$ cat src/rtl/lock_display_scanner.sv
// rtl/lock_display_scanner.sv - six-digit multiplexed seven-segment scanner
// Double-buffered digits with frame-aligned transfer, per-digit dash masking and blink.
module lock_display_scanner #(
  parameter int REFRESH_DIV    = 4,
  parameter int BLINK_FRAMES   = 8,
  parameter bit SEG_ACTIVE_LOW = 1'b1
) (
  input  logic       clk,
  input  logic       clr,
  input  logic       load,
  input  logic [3:0] d1,
  input  logic [3:0] d2,
  input  logic [3:0] d3,
  input  logic [3:0] d4,
  input  logic [3:0] d5,
  input  logic [3:0] d6,
  input  logic [5:0] mask,
  input  logic       blink_en,
  output logic [5:0] an,
  output logic [6:0] seg,
  output logic       dp,
  output logic       frame_done,
  output logic       pending
);

  localparam int PW = (REFRESH_DIV > 1) ? $clog2(REFRESH_DIV) : 1;
  localparam int BW = $clog2(BLINK_FRAMES + 1);
  localparam logic [PW-1:0] PRESC_LAST = PW'(REFRESH_DIV - 1);
  localparam logic [BW-1:0] BLINK_LAST = BW'(BLINK_FRAMES - 1);
  localparam logic POL = SEG_ACTIVE_LOW;

  logic [PW-1:0]     presc_q;
  logic [2:0]        slot_q;
  logic [BW-1:0]     blink_cnt_q;
  logic              phase_q;
  logic [5:0][3:0]   stage_q;
  logic [5:0][3:0]   active_q;
  logic [5:0]        stage_mask_q;
  logic [5:0]        active_mask_q;
  logic              pending_q;
  logic              frame_done_q;
  logic [5:0]        an_q;
  logic [6:0]        seg_q;

  logic [5:0][3:0]   din;
  logic              tick;
  logic              boundary;
  logic              pending_d;
  logic [5:0]        an_d;
  logic [6:0]        seg_d;

  function automatic logic [6:0] decode(input logic [3:0] v);
    case (v)
      4'h0:    decode = 7'b0111111;
      4'h1:    decode = 7'b0000110;
      4'h2:    decode = 7'b1011011;
      4'h3:    decode = 7'b1001111;
      4'h4:    decode = 7'b1100110;
      4'h5:    decode = 7'b1101101;
      4'h6:    decode = 7'b1111101;
      4'h7:    decode = 7'b0000111;
      4'h8:    decode = 7'b1111111;
      4'h9:    decode = 7'b1101111;
      4'hA:    decode = 7'b1110111;
      4'hB:    decode = 7'b1111100;
      4'hC:    decode = 7'b0111001;
      4'hD:    decode = 7'b1011110;
      4'hE:    decode = 7'b1111001;
      default: decode = 7'b1110001;
    endcase
  endfunction

  always_comb begin
    din       = {d6, d5, d4, d3, d2, d1};
    tick      = (presc_q == PRESC_LAST);
    boundary  = tick && (slot_q == 3'd5);
    pending_d = boundary ? 1'b0 : (load | pending_q);
    // Blanking looks at blink_en directly so dropping it relights on the next cycle.
    an_d      = ((phase_q && blink_en) ? 6'b000000 : (6'b000001 << slot_q)) ^ {6{POL}};
    seg_d     = (active_mask_q[slot_q] ? 7'b1000000 : decode(active_q[slot_q])) ^ {7{POL}};
  end

  always_ff @(posedge clk) begin
    if (clr) begin
      presc_q       <= '0;
      slot_q        <= '0;
      blink_cnt_q   <= '0;
      phase_q       <= 1'b0;
      stage_q       <= '0;
      active_q      <= '0;
      stage_mask_q  <= '0;
      active_mask_q <= '0;
      pending_q     <= 1'b0;
      frame_done_q  <= 1'b0;
      an_q          <= {6{POL}};
      seg_q         <= {7{POL}};
    end else begin
      presc_q <= tick ? '0 : presc_q + 1'b1;
      if (tick) begin
        slot_q <= (slot_q == 3'd5) ? 3'd0 : slot_q + 3'd1;
      end
      frame_done_q <= boundary;

      if (load) begin
        stage_q      <= din;
        stage_mask_q <= mask;
      end
      // A load landing on the boundary bypasses staging so it is not a frame late.
      if (boundary && (load || pending_q)) begin
        active_q      <= load ? din : stage_q;
        active_mask_q <= load ? mask : stage_mask_q;
      end
      pending_q <= pending_d;

      if (!blink_en) begin
        blink_cnt_q <= '0;
        phase_q     <= 1'b0;
      end else if (boundary) begin
        if (blink_cnt_q == BLINK_LAST) begin
          blink_cnt_q <= '0;
          phase_q     <= ~phase_q;
        end else begin
          blink_cnt_q <= blink_cnt_q + 1'b1;
        end
      end

      an_q  <= an_d;
      seg_q <= seg_d;
    end
  end

  assign an         = an_q;
  assign seg        = seg_q;
  assign dp         = POL;
  assign frame_done = frame_done_q;
  assign pending    = pending_q;

endmodule
$ cat config.mk
export PLATFORM = ihp-sg13g2
export DESIGN_NAME = lock_display_scanner
export DESIGN_NICKNAME = d
export VERILOG_FILES = /design/src/rtl/lock_display_scanner.sv
export SDC_FILE = /design/constraint.sdc
export NUM_CORES = 1
export LEC_CHECK = 0
export BUFFER_PORTS_ARGS = -buffer_cell sg13g2_buf_1
export CORE_MARGIN = 18
export CORE_UTILIZATION = 50
export DETAILED_ROUTE_END_ITERATION = 10
export PLACE_DENSITY = 0.84
export SLEW_MARGIN = 20
export SYNTH_ARGS = -nofsm -noshare
export SYNTH_HDL_FRONTEND = slang
export SYNTH_SLANG_ARGS = --single-unit
$ cat constraint.sdc
create_clock -name clk -period 1.2 [get_ports clk]
set_input_delay 0.06 -clock clk [delete_from_list [all_inputs] [get_ports clk]]
set_output_delay 0.06 -clock clk [all_outputs]
set_load 0.01 [all_outputs]
==> results.md, run 1 <==
- Die footprint: 0.0249 mm²
- Routed Wire Length: 14.8 mm
- Max Clock Skew: 0.00420 ns
- Final worst slack: -0.134 ns
- R2R cell count: 9
- Multi-input gate area in the final layout: 0.00328 mm²
- Worst skew pair latency: 0.34 ns
- MaxCap Viol Count: 0
- First-pass GRT wire length: 20.7 mm
- Fin. Hold Viols: 0
- Crit Path Category: reg -> reg
- Top cells by area, synth: dfrbpq_1, mux2_1, nor2_1, nor3_1, and2_1
- DRT antenna net count: 0
- Gr usage total: 7.28%
- Final worst path period share: 111%
- Hold Path End: stage_mask_q[1]
- FF-to-FF Start: slot_q[2]
- Crit-path max FO: 8
- Fillers: 601
- Commonest non-fill, non-tap cells in the layout: buf_1, tiehi, dfrbpq_1
- R2r setup slk: -0.13 ns
- Max-fanout violation count: 1
- Largest net degree at the start of global routing: 17
- Seq cells post-synth: 85
- DIE WIDTH: 158 µm
- Cells after Synth: 404
- Worst IR Drop VDD: 8.06 mV
- Hold path startpoint: mask[1]
- Clock-pin slew on the worst setup and hold paths: 0.04 ns
- CTS Buf Count: 17
- Pre-CTS WS: -0.0945 ns
- Number of port buffers: 48
- CTS tree: built
- Hold/Removal Path Class: in -> reg
- Placed cell areas: 0.00854 mm²
- Status: complete, but fails checks
- Tightest Pin Transition: 0.247 ns
- Startpoint types: register
- Area Growth Syn to Fin: 37.9%
- Yosys top cell by area: dfrbpq_1
- Crit. End Element: register
- Reg-to-reg endpoint: seg[1]
- DP HPWL: 9.60 mm
- Design Power: 6.22 mW
- Initial Utilization: 52.1%
- Clock Sink Count: 85
- Top cell type's share of synthesized area: 56.2%
- CTS HTree Levels: 4
- Failing checks: max-fanout violations, negative setup slack
- DIE HEIGHT: 158 µm
- Final instance area: 0.0102 mm²
- Reg area: 0.00417 mm²
- Commonest non-fill, non-tap cell in the layout: buf_1
- Syn Area/Cell: 18.4 µm²
- Tapcells: 0
- Setup violations, final: 14
- Via count: 3554
- Num rows: 31
- Seq/Total Area, Yosys: 56.2%
- CP Data Required Time: 1.43 ns
- Slew Viols, Final: 0
- 1st-pass router iterations: 5
- Total gr overflow: 0
- Fmax: 0.749 GHz
- Yosys synthesis warning count: 1
- DRC violation count after routing: 0
- Leakage: 329 nW
- Ports: 50
- Share of post-route cells with drive strength above 1: 22.8%
- CTS Root Cell: buf_4
- Wire per inst: 22.6 µm
- Final std cells w/o fill: 658
- Inserted Diodes: 0
- First-iteration detailed-routing DRC count: 235
- RSZ-0062 raised after global routing: yes
- CP arrival: 1.56 ns
- Vias in the first global route: 3467
- Final net count: 683
- Netlist Area Pre-Place: 0.00742 mm²
- Power density over the cells: 608 mW/mm²
- Clk buf depth: 2
- GP Congestion: 0.480
- Cells after DPL: 573
- Vias per cell: 5.40
- Initial antenna violation count: 0
- Core area: 0.0142 mm²
- Post-synth cell types: 33
- Crit path time final: 1.33 ns
- Crit. Startpoint: slot_q[2]
- Rel. slew slack: 90.2%
- Hold path cells: 3
timing repair:
item                                    in CTS  in global routing
endpoints found under the hold margin       25                  2
hold buffers                                19                  2
setup buffers                               12                 25
resized for setup                           22                 97
pin swaps                                   18                 41
endpoints found under the setup margin      35                 38
worst max path at each step:
stage	end
5_1_grt	seg[6]
3_5_place_dp	seg[0]
4_1_cts	seg[3]
2_1_floorplan	seg[1]
3_3_place_gp	seg[0]
6_report	seg[1]
sequential cells by signal, summed over array words and instances, names as in the netlist:
| name | cells |
|---|---|
| blink_cnt_q | 4 |
| active_mask_q | 6 |
| presc_q | 2 |
| slot_q | 3 |
| seg | 7 |
| stage_mask_q | 6 |
| an | 6 |
| active_q | 24 |
| phase_q | 1 |
| pending | 1 |
| frame_done | 1 |
| stage_q | 24 |
cell usage after synthesis:
cell type / n
dfrbpq_1: 85
nor2_1: 75
nor3_1: 42
and2_1: 37
mux2_1: 31
nand2_1: 19
a21oi_1: 17
buf_1: 15
o21ai_1: 15
nand2b_1: 10
buf_8: 6
nand2_2: 5
nor2b_1: 5
xnor2_1: 5
a21o_1: 4
nand3_1: 4
nand4_1: 4
inv_1: 3
nor4_1: 3
a21oi_2: 2
buf_16: 2
buf_2: 2
or3_1: 2
xor2_1: 2
a22oi_1: 1
and4_1: 1
buf_4: 1
nand2b_2: 1
nand3b_1: 1
nor2_2: 1
nor2b_2: 1
nor3_2: 1
tiehi: 1
report_power, final:
group          switching (mW)  internal (mW)
Clock                   0.767           1.03
Sequential             0.0206           3.91
Combinational           0.250          0.238
through the flow:
step	setup TNS (ns)	hold slack [ns]	util, %
2_1_floorplan	0	0.159	-
3_3_place_gp	-0.0254	0.266	60.0
3_5_place_dp	-1.39	0.270	60.0
4_1_cts	-0.0545	0.000676	66.9
5_1_grt	-3.29	0.00670	71.8
6_report	-0.803	0.0178	71.8
per-layer routing:
metal	track usage [%]	part of all wire (%)	wire, µm	vias to the layer above
Metal5	0	0	0	-
Metal4	0.239	6.3	937	0
Metal3	10.8	38	5670	158
Metal2	19.0	55	8240	1565
Metal1	-	-	-	1831
kinds of logic (layout without fill, tap and decap cells):
family / count (synthesis) / after routing / synth area share (%)
buffers and inverters: 29 / 198 / 5.26
AOI/OAI and AO/OA: 39 / 39 / 5.14
muxes: 31 / 31 / 7.59
and+or+nand+nor: 212 / 212 / 24.4
xor gates and xnor gates: 7 / 7 / 1.37
other: 1 / 86 / 0.0979
DFF: 85 / 85 / 56.2
worst max-delay path, stage by stage (launching register included):
cell,delay [ns]
dfrbpq_2,0.25
buf_8,0.11
nor3_2,0.09
o21ai_1,0.10
o21ai_1,0.10
nand2_2,0.14
buf_1,0.10
mux2_1,0.11
a21o_1,0.11
a21o_1,0.11
final cells by class:
class	count	share of cell area, %
Multi-Input combinational cell	289	32.0
Sequential cell	85	40.8
Tie cell	86	6.10
Clock buffer	17	3.83
Inverter	3	0.160
Clock inverter	11	0.586
Timing Repair Buffer	167	16.5
Power figures use the tool's default switching activity.
==> run 2, diff against run 1 <==
--- a/config.mk
+++ b/config.mk
@@ -6,10 +6,13 @@
 export NUM_CORES = 1
 export LEC_CHECK = 0
 export BUFFER_PORTS_ARGS = -buffer_cell sg13g2_buf_1
+export CAP_MARGIN = 20
+export CELL_PAD_IN_SITES_DETAIL_PLACEMENT = 1
+export CELL_PAD_IN_SITES_GLOBAL_PLACEMENT = 1
 export CORE_MARGIN = 18
-export CORE_UTILIZATION = 50
+export CORE_UTILIZATION = 43
 export DETAILED_ROUTE_END_ITERATION = 10
-export PLACE_DENSITY = 0.84
+export PLACE_DENSITY = 0.87
 export SLEW_MARGIN = 20
 export SYNTH_ARGS = -nofsm -noshare
 export SYNTH_HDL_FRONTEND = slang
==> run 2 against run 1 <==
  * The run still ends with max-fanout violations, negative setup slack unresolved
  * Clock power increased by 4%
  * Die area increased by 12%
  * Combinational power fell by 3%
  * Non-clock buffer count fell by 16
  * Sequential cell count stayed put
  * Total power increased by 0.82%
  * Worst hold slack got worse by 0.0072 ns
  * Critical path type unchanged
  * Register-to-register slack better by 0.02 ns
  * Fmax is 1.6% higher
==> results.md, run 2 (synthesis gave the netlist of run 1 again) <==
- Reg-to-reg endpoint: seg[6]
- Vias in the first global route: 3722
- Metal4 WL: 500 µm
- Clk buf depth: 2
- Initial antenna violation count: 0
- Util after Layout: 59.1%
- CP Data Required Time: 1.41 ns
- DIE HEIGHT: 167 µm
- Routed length on Metal2: 9.97 mm
- Num rows: 34
- Commonest non-fill, non-tap cells in the layout: buf_1, tiehi, dfrbpq_1
- Crit. End Element: register
- Die footprint: 0.0280 mm²
- Slowest cell on crit path: dfrbpq_2
- Hold path startpoint: clr
- Setup violations, final: 20
- Via count: 3576
- Hold Path End: stage_q[15]
- Final worst slack: -0.114 ns
- Rel. slew slack: 91.5%
- Crit-path max FO: 7
- Commonest non-fill, non-tap cell in the layout: buf_1
- Tapcells: 0
- CTS Buf Count: 17
- Largest delay share family, worst path: simple AND/OR/NAND/NOR gates
- Worst IR Drop VDD: 6.03 mV
- Worst skew pair latency: 0.34 ns
- Startpoint types: register
- DP HPWL: 10.9 mm
- DIE WIDTH: 167 µm
- Failing checks: max-fanout violations, negative setup slack
- Status: complete, but fails checks
- WHS: 0.0106 ns
- Crit path time final: 1.31 ns
- Design Power: 6.27 mW
- Core area: 0.0168 mm²
- Worst path cell trace: nand2_2 > nor2_2 > nand2_1 > and2_2 > nor4_1 > nor3_1 > o21ai_1
- CTS tree: built
- Initial Utilization: 44.0%
- Area Growth Syn to Fin: 34.2%
- MaxCap Viol Count: 0
- Hold path cells: 3
- Power density over the cells: 630 mW/mm²
- Final net count: 667
- Fin. Hold Viols: 0
- 1st-pass router iterations: 4
- Routed Wire Length: 16.9 mm
- Fmax: 0.761 GHz
- Clock-pin slew on the worst setup and hold paths: 0.04 ns
- FF-to-FF Start: slot_q[2]
- Hold/Removal Path Class: in -> reg
- DRC violation count after routing: 0
- Total gr overflow: 0
- Slew Viols, Final: 0
- Clock Sink Count: 85
- Largest net degree at the start of global routing: 17
- Crit Path Category: reg -> reg
- CTS HTree Levels: 4
- Max-fanout violation count: 1
- RSZ-0062 raised after global routing: yes
- Inserted Diodes: 0
- R2r setup slk: -0.11 ns
- First-iteration detailed-routing DRC count: 171
- GP Congestion: 0.482
- WP buf/inv: 0
- Vias per cell: 5.54
- Max Clock Skew: 0.00631 ns
- Ports: 50
- Wire per inst: 26.2 µm
- Metal3 Routed Length: 6.38 mm
- First-pass GRT wire length: 23.9 mm
- Tightest Pin Transition: 0.213 ns
- Number of port buffers: 48
- Final worst path period share: 110%
- CTS Root Cell: buf_4
- Leakage: 422 nW
- Share of post-route cells with drive strength above 1: 16.4%
- Slowest stage delay, CP: 0.24 ns
- Setup TNS: -0.923 ns
- R2R cell count: 7
- DRT antenna net count: 0
- CP arrival: 1.52 ns
- Gr usage total: 7.50%
## run 2: cell types whose count changed in the layout (fill, tap and decap cells not counted), sizes merged
cell and change:
buf -14, dlygate4sd3 +2
## run 2: routing by layer
layer   GRT usage [%]  vias to the layer above  part of all wire [%]
Metal3           10.9                       82                    38
Metal2           20.3                     1690                    59
Metal5              0                        -                  0.40
Metal4              0                        2                   3.0
Metal1              -                     1802                     -
## run 2: timing repair
item,in CTS,in global routing
setup buffers,4,11
resized for setup,14,51
endpoints found under the hold margin,26,3
endpoints found under the setup margin,12,35
pin swaps,11,29
hold buffers,20,3
## run 2: power by group
| group | internal (mW) | switching, mW |
|---|---|---|
| clock | 1.07 | 0.794 |
| combinational | 0.233 | 0.241 |
| sequential | 3.91 | 0.0211 |
## run 2: worst reg2reg max path: cells and delay by family, from the launching register on
kind,cells,stage delay (ns)
AOI/OAI and AO/OA,1,0.10
and+or+nand+nor,6,0.84
DFF,1,0.24
## run 2: worst max-delay path by stage
stage	startpoint	to	slack, ns	cells past startpoint
after floorplan	slot_q[2]	seg[1]	0.004	9
after global placement	slot_q[0]	seg[6]	-0.004	8
after detailed placement	slot_q[2]	seg[0]	-0.06	9
after CTS	slot_q[2]	seg[0]	-0.02	9
after global routing	slot_q[0]	seg[2]	-0.19	10
final	slot_q[2]	seg[6]	-0.11	7
## run 2: through the flow
step	setup slack, ns	cells	instance area, µm²
floorplan	0.00415	489	8040
global placement	-0.00416	576	8610
finish	-0.114	646	9950
detailed placement	-0.0586	576	8610
global route	-0.190	646	9950
CTS	-0.0178	632	9500
## run 2: cell type report
cell class | instances | area (µm²)
fill | 1115 | 6890
sequential | 85 | 4170
multi-input combinational | 289 | 3050
timing repair buffer | 151 | 1610
tie | 86 | 624
clock buffer | 21 | 421
clock inverter | 11 | 59.9
inverter | 3 | 16.3
==> run 3, diff against run 2 <==
--- a/config.mk
+++ b/config.mk
@@ -6,13 +6,14 @@
 export NUM_CORES = 1
 export LEC_CHECK = 0
 export BUFFER_PORTS_ARGS = -buffer_cell sg13g2_buf_1
-export CAP_MARGIN = 20
+export CAP_MARGIN = 0
 export CELL_PAD_IN_SITES_DETAIL_PLACEMENT = 1
 export CELL_PAD_IN_SITES_GLOBAL_PLACEMENT = 1
 export CORE_MARGIN = 18
 export CORE_UTILIZATION = 43
 export DETAILED_ROUTE_END_ITERATION = 10
 export PLACE_DENSITY = 0.87
+export RECOVER_POWER = 50
 export SLEW_MARGIN = 20
 export SYNTH_ARGS = -nofsm -noshare
 export SYNTH_HDL_FRONTEND = slang
==> run 3 against run 2 <==
  * The flow still finishes with violations (max-fanout violations, negative setup slack)
  * Total power hardly changed
  * Sequential power hardly changed
  * Wire length barely moved
  * Cell count unchanged
  * Clock power hardly changed
  * Critical path depth stayed put
  * Worst setup slack better by 0.0030 ns
  * Largest cell class unchanged
  * Highest routed layer unchanged
==> results.md, run 3 (synthesis gave the netlist of run 1 again) <==
- Status: complete, but fails checks
- Failing checks: max-fanout violations, negative setup slack
- Wire per inst: 26.2 µm
- Power density over the cells: 630 mW/mm²
- Largest net degree at the start of global routing: 17
- Vias per cell: 5.53
- Initial Utilization: 44.0%
- Core area: 0.0168 mm²
- Commonest non-fill, non-tap cell in the layout: buf_1
- Startpoint types: register
- Hold path startpoint: d3[3]
- CTS HTree Levels: 4
- Crit. End Element: register
- Worst IR Drop VDD: 6.03 mV
- Util after Layout: 59.1%
- Fmax: 0.763 GHz
- First-pass GRT wire length: 23.9 mm
- RSZ-0062 raised after global routing: yes
- Crit path time final: 1.31 ns
- Area Growth Syn to Fin: 34.2%
- Final worst slack: -0.111 ns
- Via count: 3573
- Crit. Startpoint: slot_q[2]
- DP HPWL: 10.9 mm
- CP arrival: 1.52 ns
- Slowest cell on crit path: dfrbpq_2
- WP buf/inv: 0
- Ports: 50
- DRT antenna net count: 0
- Max Clock Skew: 0.00646 ns
- Gr usage total: 7.50%
- Tightest Pin Transition: 0.227 ns
- CTS Buf Count: 17
- Routed Wire Length: 16.9 mm
- FF-to-FF Start: slot_q[2]
- DRC violation count after routing: 0
- Clock Sink Count: 85
- Worst skew pair latency: 0.34 ns
- Clock-pin slew on the worst setup and hold paths: 0.04 ns
- Crit Path Category: reg -> reg
- Clk buf depth: 2
- First-iteration detailed-routing DRC count: 171
- Fin. Hold Viols: 0
- Tapcells: 0
- Leakage: 422 nW
- Slowest stage delay, CP: 0.24 ns
- Setup violations, final: 20
- Inserted Diodes: 0
- Share of post-route cells with drive strength above 1: 16.1%
- Vias in the first global route: 3722
- Slew Viols, Final: 0
- DIE HEIGHT: 167 µm
- Largest delay share family, worst path: simple AND/OR/NAND/NOR gates
- 1st-pass router iterations: 5
- Fillers: 1115
- DIE WIDTH: 167 µm
- Final net count: 667
- Crit-path max FO: 7
- Total gr overflow: 0
- Rel. slew slack: 91.0%
- GP Congestion: 0.482
- Final worst path period share: 109%
- CTS Root Cell: buf_4
- Max-fanout violation count: 1
- R2r setup slk: -0.11 ns
- Number of port buffers: 48
- Num rows: 34
- Commonest non-fill, non-tap cells in the layout: buf_1, tiehi, dfrbpq_1
- CP Data Required Time: 1.41 ns
- Pre-CTS WS: -0.0586 ns
- CTS tree: built
- MaxCap Viol Count: 0
- Initial antenna violation count: 0
- Hold/Removal Path Class: in -> reg
- Die footprint: 0.0280 mm²
- Worst path cell trace: nand2_2 > nor2_2 > nand2_1 > and2_2 > nor4_1 > nor3_1 > o21ai_1
run 3: repair_timing:
action | CTS | global route
pin swaps | 11 | 29
gates resized for setup | 14 | 51
hold endpoints to repair | 26 | 3
gates cloned | 0 | 0
hold buffers | 20 | 3
setup buffers | 4 | 11
setup endpoints to repair | 12 | 35
run 3: cell type report:
type	count	area, µm²	area share [%]
repair buffers	151	1610	16.2
inverters	3	16.3	0.164
clock buffers	21	421	4.23
flip-flops and latches	85	4170	41.9
tie cells	86	624	6.27
clock inverters	11	59.9	0.602
multi-input cells	289	3050	30.6
run 3: power by group:
part	switching [mW]	internal, mW	total, mW
Combinational	0.241	0.232	0.473
Sequential	0.0211	3.91	3.93
Clock	0.792	1.07	1.86
run 3: metal layers:
metal | routed length, µm | vias up | GRT usage, %
Metal2 | 9980 | 1688 | 20.3
Metal5 | 67 | - | 0
Metal3 | 6370 | 80 | 10.9
Metal4 | 483 | 2 | 0
Metal1 | - | 1803 | -
run 3: metrics by stage:
stage               power [mW]   TNS, ns  cells  area, µm²  hold WS (ns)
finish                    6.27    -0.922    646       9950        0.0110
global route              6.48     -2.91    646       9950      -0.00163
CTS                       6.24   -0.0647    632       9500       0.00154
detailed placement        4.35    -0.222    576       8610         0.277
global placement          4.33  -0.00416    576       8610         0.275
floorplan                 4.22         0    489       8040         0.159
run 3: worst paths after layout:
check	to	cells past startpoint
max	seg[6]	7
min	stage_q[11]	3
max reg2reg	seg[6]	7
min reg2reg	blink_cnt_q[3]	1
run 3: worst register-to-register path, stage by stage, from the launching register on:
cell      delay, ns
dfrbpq_2       0.24
nand2_2        0.10
nor2_2         0.16
nand2_1        0.16
and2_2         0.16
nor4_1         0.18
nor3_1         0.08
o21ai_1        0.10
